### src/rtl/button_conditioner.sv
// button_conditioner: 2-flop sync + debounce with press/release strobes; BUTTON_CONDITIONER_AUTOREPEAT_EN adds held-button repeats
module button_conditioner #(
  parameter int N_BTN           = 2,
  parameter int DEBOUNCE_CYCLES = 250000,
  parameter bit INVERT_IN       = 1'b0,
  parameter int REPEAT_DELAY    = 6250000,
  parameter int REPEAT_PERIOD   = 2500000
) (
  input  logic             CLK_25MHZ,
  input  logic             RESET_N,
  input  logic [N_BTN-1:0] BTN_IN,
  output logic [N_BTN-1:0] BTN_LEVEL,
  output logic [N_BTN-1:0] BTN_PRESS,
  output logic [N_BTN-1:0] BTN_RELEASE
);
  localparam int CW = $clog2(DEBOUNCE_CYCLES);
  localparam logic [N_BTN-1:0] IDLE = {N_BTN{INVERT_IN}};
`ifdef BUTTON_CONDITIONER_AUTOREPEAT_EN
  localparam int RMAX = (REPEAT_DELAY > REPEAT_PERIOD) ? REPEAT_DELAY : REPEAT_PERIOD;
  localparam int RW = $clog2(RMAX + 1);
`endif
  if (DEBOUNCE_CYCLES < 2 || REPEAT_DELAY < 1 || REPEAT_PERIOD < 1) begin : g_bad_cfg
    $error("button_conditioner: DEBOUNCE_CYCLES>=2, REPEAT_DELAY>=1, REPEAT_PERIOD>=1 required");
  end
  logic [N_BTN-1:0] sync1, sync2, y;
  always_ff @(posedge CLK_25MHZ or negedge RESET_N)
    if (!RESET_N) begin
      sync1 <= IDLE;
      sync2 <= IDLE;
    end else begin
      sync1 <= BTN_IN;
      sync2 <= sync1;
    end
  assign y = sync2 ^ IDLE;
  for (genvar g = 0; g < N_BTN; g++) begin : g_ch
    logic [CW-1:0] cnt;
    logic lvl, prs, rls, accept, rep_fire;
    assign accept = (y[g] != lvl) && (cnt == CW'(DEBOUNCE_CYCLES - 1));
`ifdef BUTTON_CONDITIONER_AUTOREPEAT_EN
    logic [RW-1:0] rcnt;
    logic rep;
    // rep selects the first-repeat delay versus the steady repeat period
    assign rep_fire = lvl && !accept && (rcnt == (rep ? RW'(REPEAT_PERIOD - 1) : RW'(REPEAT_DELAY - 1)));
    always_ff @(posedge CLK_25MHZ or negedge RESET_N)
      if (!RESET_N) begin
        rcnt <= '0;
        rep  <= 1'b0;
      end else if (!lvl || accept) begin
        rcnt <= '0;
        rep  <= 1'b0;
      end else if (rep_fire) begin
        rcnt <= '0;
        rep  <= 1'b1;
      end else begin
        rcnt <= rcnt + 1'b1;
      end
`else
    assign rep_fire = 1'b0;
`endif
    always_ff @(posedge CLK_25MHZ or negedge RESET_N)
      if (!RESET_N) begin
        cnt <= '0;
        lvl <= 1'b0;
        prs <= 1'b0;
        rls <= 1'b0;
      end else begin
        cnt <= (y[g] == lvl || accept) ? '0 : cnt + 1'b1;
        lvl <= accept ? y[g] : lvl;
        prs <= (accept && y[g]) || rep_fire;
        rls <= accept && !y[g];
      end
    assign BTN_LEVEL[g]   = lvl;
    assign BTN_PRESS[g]   = prs;
    assign BTN_RELEASE[g] = rls;
  end
endmodule

### config.mk
export PLATFORM = ihp-sg13g2
export DESIGN_NAME = button_conditioner
export DESIGN_NICKNAME = d
export VERILOG_FILES = /design/src/rtl/button_conditioner.sv
export SDC_FILE = /design/constraint.sdc
export NUM_CORES = 1
export LEC_CHECK = 0
export BUFFER_PORTS_ARGS = -buffer_cell sg13g2_buf_4
export CORE_AREA = 18 18 110 113
export DETAILED_ROUTE_END_ITERATION = 10
export DIE_AREA = 0 0 128 131
export GPL_TIMING_DRIVEN = 0
export PLACE_DENSITY = 0.71
export RECOVER_POWER = 50
export SLEW_MARGIN = 20
export SYNTH_ARGS = -nofsm -noshare
export SYNTH_HDL_FRONTEND = slang
export SYNTH_SLANG_ARGS = --single-unit
### constraint.sdc
create_clock -name CLK_25MHZ -period 2.2 [get_ports CLK_25MHZ]
set_input_delay 0 -clock CLK_25MHZ [delete_from_list [all_inputs] [get_ports CLK_25MHZ]]
set_output_delay 0 -clock CLK_25MHZ [all_outputs]
set_load 0.02 [all_outputs]
==> metrics, run 1 <==
Congestion Overflow GR 0; Fmax between 600 and 700 MHz; CP startpoint g_ch[1].cnt[0]$_DFF_PN0_; Pwr Total 0.00151 W; Vias/cell between 6 and 7; Post-CTS Resized 0; initial DRC count 109; Worst-path clk slew about 0.04 ns; critical path's slowest cell dfrbpq_1; Tmin final between 1.5 and 2 ns; Max Root-Sink Buffers 2; share of cells above drive strength 1 0.0763; synthesized flop and latch total 46; clock root cell buf_4; die height roughly 130 um; PortBufs 9; Seq/Total Area, Yosys 0.554; number of distinct library cells after synthesis 28; Placed Area around 4300 um^2; delay-heaviest family, CP simple AND/OR/NAND/NOR gates; crit-path cells and4_1, and2_1, and4_1, buf_2, buf_1, buf_2, buf_1, and2_1; vias in the first global route 1704; R2R depth 8; Fin. Hold Viols 0; Max Clock Skew 0.00567 ns; total CTS buffers 9; ANT cells 0; Bufs and invs on worst path 4; # nets final around 270; critical path type register to register; via count 1623; DR DRC count 0; Cells after Synth 225; required time worst endpoint 2.31 ns; headroom to the max-slew limit 0.820; hold_buf cts 2; Tightest Pin Transition about 0.45 ns; Setup crit end kind register; H-tree depth 3; Power per Cell Area around 340 nW/um^2; DRT Pass-1 Iters 4; die area 16800 um^2; Tcrit/Tclk final 0.690; worst hold path type input port to asynchronous set/reset pin; R2R Path Start g_ch[1].cnt[0]$_DFF_PN0_; setup TNS 0 ns; unrepaired setup endpoints after global routing false; Max Slew Vio Count 0; Max-Cap Viols 0; status finished clean; worst reg-to-reg setup slack between 0.6 and 0.7 ns; Cell Area, Synth slightly above 4000 um^2; largest net degree at the start of global routing 9; final instance area about 4500 um^2; LEAKAGE ~260 nW; syn_area_per_cell 18.1 um^2; max-fanout violation count 0; critical path arrival ~1.6 ns; Die X-Extent 128 um; Worst Path Max Fanout 8; CTS tree built; Routed WL per cell about 22 um; Mapped Nets ~230; Synth warnings 1; startpoint types register; worst flop-to-flop path endpoint g_ch[1].rls$_DFF_PN0_; gr usage total 0.0525; area grow syn2layout 10.0%; VDD IR-drop max 2.15 mV; core box area ~8300 um^2; largest stage delay on the critical path 0.24 ns; first-pass GRT wire length approximately 10000 um; fill count approximately 480; Final Setup Violations 0; Worst-Skew Late Latency between 0.2 and 0.25 ns; Post-CTS Setup Bufs 0; Site Rows 24; DP HPWL 4240 um; TAP cells 0; initial core utilization 0.489; Final ANT Viol Nets 0; final WL approximately 5800 um; # clock sinks 46; Boundary Pins 10; antenna violations before repair 0; gp weighted congestion about 0.45
worst register-to-register path, stage delays in order (launching register included):
cell      delay, ns
dfrbpq_1       0.24
and4_1         0.21
and2_1         0.10
and4_1         0.15
buf_2          0.09
buf_1          0.18
buf_2          0.14
buf_1          0.16
and2_1         0.12
synth_stat cells:
cell | n | area [um^2]
buf_8 | 1 | 23.6
xnor2_1 | 21 | 305
and2_1 | 8 | 72.6
nand2b_1 | 1 | 9.07
nor2_1 | 19 | 138
nor3_1 | 24 | 218
nor4_1 | 16 | 174
and4_1 | 4 | 58.1
or2_1 | 1 | 9.07
or4_1 | 1 | 14.5
or3_1 | 1 | 12.7
buf_2 | 2 | 18.1
buf_1 | 10 | 72.6
dfrbpq_1 | 46 | 2250
or3_2 | 1 | 14.5
nand3b_1 | 1 | 12.7
xor2_1 | 7 | 102
mux2_1 | 4 | 72.6
nor2b_1 | 4 | 36.3
nand4_1 | 6 | 65.3
o21ai_1 | 4 | 36.3
a21oi_1 | 6 | 54.4
nand2_1 | 12 | 87.1
and3_1 | 2 | 25.4
nand3_1 | 11 | 99.8
inv_1 | 10 | 54.4
a21o_1 | 1 | 12.7
buf_4 | 1 | 14.5
per-layer routing:
layer   global-route usage  part of all wire  routed length (um)  vias to the layer above
Metal5                   0                 0                   0                        -
Metal1                   -                 -                   -                      882
Metal2               0.124              0.52                2970                      723
Metal4                   0             0.013                  75                        0
Metal3              0.0893              0.47                2710                       18
where the power goes:
part	switching [W]	total [W]	internal, W
Clock	0.000174	0.000327	0.000153
Sequential	0.00000805	0.00115	0.00114
Combinational	0.0000221	0.0000364	0.0000143
Total	0.000204	0.00151	0.00131
worst max path at each step:
stage / cells past startpoint / slack (ns) / to
after CTS: 7 / 0.67 / g_ch[0].cnt[6]$_DFF_PN0_
final: 8 / 0.68 / g_ch[1].rls$_DFF_PN0_
after detailed placement: 7 / 0.68 / g_ch[0].cnt[6]$_DFF_PN0_
after global placement: 5 / 0.81 / g_ch[1].cnt[17]$_DFF_PN0_
after global routing: 7 / 0.52 / g_ch[0].cnt[6]$_DFF_PN0_
after floorplan: 5 / 0.98 / g_ch[1].cnt[16]$_DFF_PN0_
registers in the layout, summed over array words and instances (netlist names):
name	cells
g_ch.prs	2
sync1	2
g_ch.cnt	36
g_ch.rls	2
g_ch.lvl	2
sync2	2
kinds of logic (layout without fill, tap and decap cells):
family | count (synthesis) | after routing | synth area share
xor gates and xnor gates | 28 | 28 | 0.100
buffers and inverters | 24 | 61 | 0.0451
AOI/OAI and AO/OA | 11 | 11 | 0.0254
DFF | 46 | 46 | 0.554
and+or+nand+nor | 112 | 112 | 0.257
muxes | 4 | 4 | 0.0178
cells in the final DEF (no fill, tap or decap), drive strengths merged, types with 4 or more instances in the layout:
master	netlist	final
mux2	4	4
nor2b	4	4
nor2	19	19
a21oi	6	6
and2	8	8
inv	10	12
nand2	12	12
nand4	6	6
dfrbpq	46	46
o21ai	4	4
xor2	7	7
buf	14	45
nor4	16	16
nor3	24	24
and4	4	4
nand3	11	11
xnor2	21	21
area by class of cell:
| cell class | count | area, um^2 | share of cell area |
|---|---|---|---|
| Buffer | 14 | 129 | 0.0288 |
| Multi-Input combinational cell | 155 | 1630 | 0.364 |
| Clock buffer | 9 | 131 | 0.0292 |
| Sequential cell | 46 | 2250 | 0.504 |
| Timing Repair Buffer | 26 | 265 | 0.0592 |
| Inverter | 10 | 54.4 | 0.0122 |
| Clock inverter | 2 | 10.9 | 0.00243 |
per-stage QoR:
stage / hold WS (ns) / setup slack [ns] / std cells / utilization
CTS: 0.0832 / 0.665 / 262 / 0.539
floorplan: 0.0322 / 0.980 / 225 / -
global placement: 0.0916 / 0.811 / 234 / 0.505
global route: 0.0994 / 0.524 / 262 / 0.538
detailed placement: 0.0918 / 0.676 / 249 / 0.518
finish: 0.0961 / 0.682 / 262 / 0.538
No activity file was read; power rests on OpenSTA's default activity.
==> inputs of run 2 (changes only) <==
==> constraint.sdc (replaced) <==
create_clock -name CLK_25MHZ -period 1.5 [get_ports CLK_25MHZ]
set_input_delay 0 -clock CLK_25MHZ [delete_from_list [all_inputs] [get_ports CLK_25MHZ]]
set_output_delay 0 -clock CLK_25MHZ [all_outputs]
set_load 0.02 [all_outputs]
==> run 2 against run 1 <==
- worst hold slack about the same
- die area unchanged
- flip-flop and latch count unchanged
- critical path depth down 1
- clock power up 47%
- non-clock buffer count up 2
- critical path type unchanged
- cell count up 0.76%
- register-to-register slack worse by 0.58 ns
==> metrics, run 2 (synthesized netlist as in run 1, its figures left out) <==
status finished clean (unchanged); die height 131 um (unchanged); Max Root-Sink Buffers 2 (unchanged); critical path arrival 1.51 ns (was 1.63 ns); VDD IR-drop max 3.15 mV (was 2.15 mV); share of cells above drive strength 1 0.0909 (was 0.0763); Largest register FFs 36 (unchanged); Worst-path clk slew 0.04 ns (about the same); sequential share of power 0.759 (about the same); Pwr Total 0.00222 W (was 0.00151 W); antenna violations before repair 0 (unchanged); critical path type register to register (unchanged); Fin. Hold Viols 0 (unchanged); initial DRC count 90 (was 109); Site Rows 24 (unchanged); gp weighted congestion 0.446 (unchanged); max-fanout violation count 0 (unchanged); Tcrit/Tclk final 0.935 (was 0.690); # clock sinks 46 (unchanged); CTS tree built (unchanged); Sw Share 0.135 (about the same); H-tree depth 3 (unchanged); Max Slew Vio Count 0 (unchanged); Top reg by flops g_ch.cnt (unchanged); commonest non-fill, non-tap cells in the layout dfrbpq_1 (46), buf_1 (26), nor3_1 (23) (was dfrbpq_1 (46), buf_1 (26), nor3_1 (24)); total CTS buffers 9 (unchanged); clock network power share 0.217 (about the same); Final ANT Viol Nets 0 (unchanged); Final Setup Violations 0 (unchanged); Congestion Overflow GR 0 (unchanged); LEAKAGE 253 nW (was 255 nW); required time worst endpoint 1.61 ns (was 2.31 ns); initial core utilization 0.489 (unchanged); unrepaired setup endpoints after global routing false (unchanged); largest net degree at the start of global routing 9 (unchanged); Setup crit end kind register (unchanged); startpoint types register (unchanged); hold_ws 0.0964 ns (was 0.0961 ns); first-pass GRT wire length 9850 um (was 9810 um); ANT cells 0 (unchanged); TAP cells 0 (unchanged); fill count 474 (was 476); Boundary Pins 10 (unchanged); core box area 8320 um^2 (unchanged); worst reg-to-reg setup slack 0.1 ns (was 0.68 ns); gr usage total 0.0526 (was 0.0525); Worst-Skew Late Latency 0.23 ns (about the same); Vias/cell 6.11 (was 6.19); Switch Pwr 0.000300 W (was 0.000204 W); area grow syn2layout 10.9% (was 10.0%); commonest non-fill, non-tap cell in the layout dfrbpq_1 (unchanged); Int Pwr 0.00192 W (was 0.00131 W); clock root cell buf_4 (unchanged); Max Clock Skew 0.00561 ns (was 0.00567 ns); DRT Pass-1 Iters 4 (unchanged); Die X-Extent 128 um (unchanged); PortBufs 9 (unchanged); Fmax 713 MHz (was 659 MHz); # nets final 268 (was 266); Tightest Pin Transition 0.254 ns (was 0.451 ns); Power per Cell Area 491 nW/um^2 (was 338 nW/um^2); headroom to the max-slew limit 0.899 (was 0.820); Logic pwr share 0.024 (about the same); DR DRC count 0 (unchanged); final WL 5770 um (was 5760 um); DP HPWL 4240 um (unchanged); Worst Path Max Fanout 8 (unchanged); via count 1612 (was 1623); Routed WL per cell 21.9 um (was 22.0 um); worst hold path type input port to asynchronous set/reset pin (unchanged); die area 16800 um^2 (unchanged); vias in the first global route 1711 (was 1704); Tmin final 1.40 ns (was 1.52 ns); Max-Cap Viols 0 (unchanged)
==> run 2: changes by cell type in the layout (fill, tap and decap cells not counted), sizes merged <==
cell  change
buf       +2
==> run 2: power groups by stage <==
stage                     clock network [W]  registers, W  logic (W)
after floorplan                           0       0.00170  0.0000206
after global placement                    0       0.00170  0.0000441
after detailed placement                  0       0.00170  0.0000524
after CTS                          0.000501       0.00168  0.0000567
after global routing               0.000543       0.00168  0.0000619
final                              0.000480       0.00168  0.0000541
==> run 2: area by class of cell <==
class / count / area, um^2 / area share
timing repair buffer: 28 / 283 / 0.0628
inverter: 10 / 54.4 / 0.0121
clock inverter: 2 / 10.9 / 0.00241
sequential: 46 / 2250 / 0.500
multi-input combinational: 155 / 1650 / 0.365
clock buffer: 9 / 131 / 0.0290
buffer: 14 / 129 / 0.0286
==> run 2: final timing paths <==
path,endpoint,cells past startpoint,startpoint
min,sync1[1]$_DFF_PN0_,2,RESET_N
max,g_ch[0].cnt[8]$_DFF_PN0_,7,g_ch[0].cnt[0]$_DFF_PN0_
min in group CLK_25MHZ,sync2[1]$_DFF_PN0_,0,sync1[1]$_DFF_PN0_
max reg2reg,g_ch[0].cnt[8]$_DFF_PN0_,7,g_ch[0].cnt[0]$_DFF_PN0_
min reg2reg,sync2[1]$_DFF_PN0_,0,sync1[1]$_DFF_PN0_
max in group asynchronous,g_ch[0].cnt[0]$_DFF_PN0_,3,RESET_N
==> run 2: routing by layer <==
layer,track usage,share of wire,wire (um)
Metal5,0,0,0
Metal4,0,0.016,94
Metal3,0.0895,0.46,2670
Metal2,0.124,0.52,3000
==> run 2: stage by stage <==
step	util	instance area [um^2]	setup WS, ns	cells	TNS, ns
6_report	0.542	4510	0.0982	264	0
5_1_grt	0.542	4510	0.00244	264	0
4_1_cts	0.540	4490	0.0495	263	0
3_5_place_dp	0.518	4310	-0.0236	249	-0.188
3_3_place_gp	0.505	4200	0.111	234	0
2_1_floorplan	-	4070	0.280	225	0
==> run 2: repair_timing <==
| action | in CTS | in global routing |
|---|---|---|
| gates resized for setup | 1 | 3 |
| setup buffers | 1 | 1 |
| pin swaps | 1 | 1 |
| endpoints found under the hold margin | 2 | 0 |
| endpoints found under the setup margin | 10 | 20 |
| hold buffers | 2 | 0 |
==> run 2: critical path, stage by stage (launching register included) <==
cell	delay, ns
dfrbpq_1	0.24
nand4_1	0.15
buf_4	0.13
or4_1	0.21
o21ai_1	0.19
buf_8	0.13
buf_1	0.16
nor2_1	0.07
==> inputs of run 3 (changes only) <==
--- a/config.mk
+++ b/config.mk
@@ -10,8 +10,9 @@
 export DETAILED_ROUTE_END_ITERATION = 10
 export DIE_AREA = 0 0 128 131
 export GPL_TIMING_DRIVEN = 0
-export PLACE_DENSITY = 0.71
+export PLACE_DENSITY = 0.64
 export RECOVER_POWER = 50
+export SETUP_SLACK_MARGIN = 0.4
 export SLEW_MARGIN = 20
 export SYNTH_ARGS = -nofsm -noshare
 export SYNTH_HDL_FRONTEND = slang
==> run 3 against run 2 <==
- first-iteration DRC count is 16% higher
- combinational power is 67% higher
- clock skew is 0.0016 ns higher
- cell count is 17% higher
- count of clock-buffer cells in the layout stayed put
- fmax is 18% higher
- power is 2.1% higher
- global-route usage is 0.64 points higher
- sequential share of layout area is 7.0 points lower
- cell area is 17% higher
- wire length is 25% higher
- largest cell class unchanged
- largest power group unchanged
- highest routed layer unchanged
==> metrics, run 3 (synthesized netlist as in run 1, its figures left out) <==
status finished clean (unchanged); crit-path cells nand3_1, buf_2, buf_4, nor4_2, buf_2, mux2_1, nor4_2 (was nand4_1, buf_4, or4_1, o21ai_1, buf_8, buf_1, nor2_1); area grow syn2layout 30.1% (was 10.9%); Max Clock Skew 0.00726 ns (was 0.00561 ns); core box area 8320 um^2 (unchanged); vias in the first global route 1827 (was 1711); setup TNS 0 ns (unchanged); Metal4 GRT Util 0 (unchanged); share of cells above drive strength 1 0.276 (was 0.0909); Vias/cell 6.05 (was 6.11); R2R depth 7 (unchanged); worst hold path type input port to asynchronous set/reset pin (unchanged); commonest non-fill, non-tap cells in the layout buf_1 (52), dfrbpq_1 (35), xnor2_1 (21) (was dfrbpq_1 (46), buf_1 (26), nor3_1 (23)); final instance area 5290 um^2 (was 4510 um^2); via count 1864 (was 1612); DRT Pass-1 Iters 4 (unchanged); initial core utilization 0.489 (unchanged); gr usage total 0.0590 (was 0.0526); worst reg-to-reg setup slack 0.32 ns (was 0.1 ns); LEAKAGE 223 nW (was 253 nW); Boundary Pins 10 (unchanged); commonest non-fill, non-tap cell in the layout buf_1 (was dfrbpq_1); die area 16800 um^2 (unchanged); Max Root-Sink Buffers 2 (unchanged); Power per Cell Area 428 nW/um^2 (was 491 nW/um^2); Worst Path Max Fanout 8 (unchanged); clock root cell buf_4 (unchanged); Tightest Pin Transition 0.238 ns (was 0.254 ns); largest stage delay on the critical path 0.20 ns (was 0.24 ns); # clock sinks 46 (unchanged); die height 131 um (unchanged); Top reg by flops g_ch.cnt (unchanged); critical path type register to register (unchanged); hold_ws 0.0913 ns (was 0.0964 ns); antenna violations before repair 0 (unchanged); startpoint types register (unchanged); gp weighted congestion 0.447 (was 0.446); largest net degree at the start of global routing 9 (unchanged); Worst-Skew Late Latency 0.23 ns (about the same); Final Setup Violations 0 (unchanged); critical path arrival 1.28 ns (was 1.51 ns); DR DRC count 0 (unchanged); Pwr Total 0.00226 W (was 0.00222 W); Largest register FFs 36 (unchanged); GR Metal3 Demand/Resource 0.0924 (was 0.0895); first-pass GRT wire length 11100 um (was 9850 um); PortBufs 9 (unchanged); H-tree depth 3 (unchanged); DP HPWL 4320 um (was 4240 um); Final ANT Viol Nets 0 (unchanged); Worst-path clk slew 0.05 ns (was 0.04 ns); Tmin final 1.18 ns (was 1.40 ns); Placed Area 4320 um^2 (was 4310 um^2); required time worst endpoint 1.60 ns (was 1.61 ns); unrepaired setup endpoints after global routing true (was false); Max Slew Vio Count 0 (unchanged); utilization after layout 0.636 (was 0.542); Max-Cap Viols 0 (unchanged); Die X-Extent 128 um (unchanged); max-fanout violation count 0 (unchanged); total CTS buffers 9 (unchanged); R2R Path Start g_ch[1].cnt[6]$_DFF_PN0_ (was g_ch[0].cnt[0]$_DFF_PN0_); critical path's slowest cell dfrbpq_2 (was dfrbpq_1); Fin. Hold Viols 0 (unchanged); ANT cells 0 (unchanged); headroom to the max-slew limit 0.905 (was 0.899); Fmax 844 MHz (was 713 MHz); Setup crit end kind register (unchanged); Site Rows 24 (unchanged); Congestion Overflow GR 0 (unchanged); initial DRC count 104 (was 90); CTS tree built (unchanged); Tcrit/Tclk final 0.789 (was 0.935); VDD IR-drop max 8.36 mV (was 3.15 mV); busiest layer in global routing Metal2 (unchanged); final WL 7240 um (was 5770 um); Routed WL per cell 23.5 um (was 21.9 um); Metal2 Track Usage GR 0.149 (was 0.124); TAP cells 0 (unchanged); worst flop-to-flop path endpoint g_ch[1].cnt[16]$_DFF_PN0_ (was g_ch[0].cnt[8]$_DFF_PN0_); # nets final 312 (was 268)
run 3: changes by cell type in the layout (fill, tap and decap cells not counted), moves of 3 or more:
cell      before  now
buf_1         26   52
buf_16         0    3
buf_2          4   11
buf_8          1    7
dfrbpq_1      46   35
dfrbpq_2       0   11
nor2_1        19    8
nor2_2         0   11
nor3_1        23   13
nor3_2         1   11
nor4_1        15    8
nor4_2         1    8
run 3: where the power goes:
part | switching, W | internal, W
sequential | 0.00000633 | 0.00167
combinational | 0.0000489 | 0.0000416
clock | 0.000268 | 0.000225
total | 0.000323 | 0.00194
run 3: cell type report:
| class | count | area [um^2] |
|---|---|---|
| clock inverters | 2 | 10.9 |
| repair buffers | 72 | 802 |
| plain buffers | 14 | 169 |
| inverters | 10 | 54.4 |
| flip-flops and latches | 46 | 2270 |
| fillers | 402 | 3030 |
| multi-input cells | 155 | 1850 |
| clock buffers | 9 | 131 |
run 3: repair_timing:
action,in CTS,in global routing
pin swaps,13,24
resized for setup,42,36
endpoints found under the hold margin,2,0
setup endpoints to repair,39,39
hold buffers,2,0
setup buffers,28,18
cloned,0,0
run 3: worst max-delay path by stage:
stage,slack (ns),startpoint,to,cells past startpoint
after floorplan,0.38,g_ch[0].cnt[0]$_DFF_PN0_,g_ch[0].cnt[11]$_DFF_PN0_,6
after global placement,0.18,g_ch[0].cnt[0]$_DFF_PN0_,g_ch[0].cnt[10]$_DFF_PN0_,6
after detailed placement,-0.01,g_ch[0].cnt[2]$_DFF_PN0_,g_ch[0].cnt[6]$_DFF_PN0_,7
after CTS,0.31,g_ch[0].cnt[3]$_DFF_PN0_,g_ch[0].cnt[6]$_DFF_PN0_,7
after global routing,0.25,g_ch[1].cnt[4]$_DFF_PN0_,g_ch[1].cnt[16]$_DFF_PN0_,7
final,0.32,g_ch[1].cnt[6]$_DFF_PN0_,g_ch[1].cnt[16]$_DFF_PN0_,7
run 3: critical path: cells and delay by family (launching register included):
kind	cells	cell delay [ns]
buffers and inverters	3	0.33
flip-flops	1	0.20
multiplexers	1	0.17
AND/OR/NAND/NOR	3	0.36
run 3: through the flow:
step	setup slack (ns)	instances
final	0.316	308
after detailed placement	-0.0122	249
after global routing	0.254	308
after floorplan	0.381	225
after global placement	0.183	234
after CTS	0.310	290
run 3: metal layers:
metal | wire length [um] | vias to the layer above
Metal5 | 0 | -
Metal4 | 147 | 0
Metal3 | 3150 | 34
Metal2 | 3940 | 851
Metal1 | - | 979
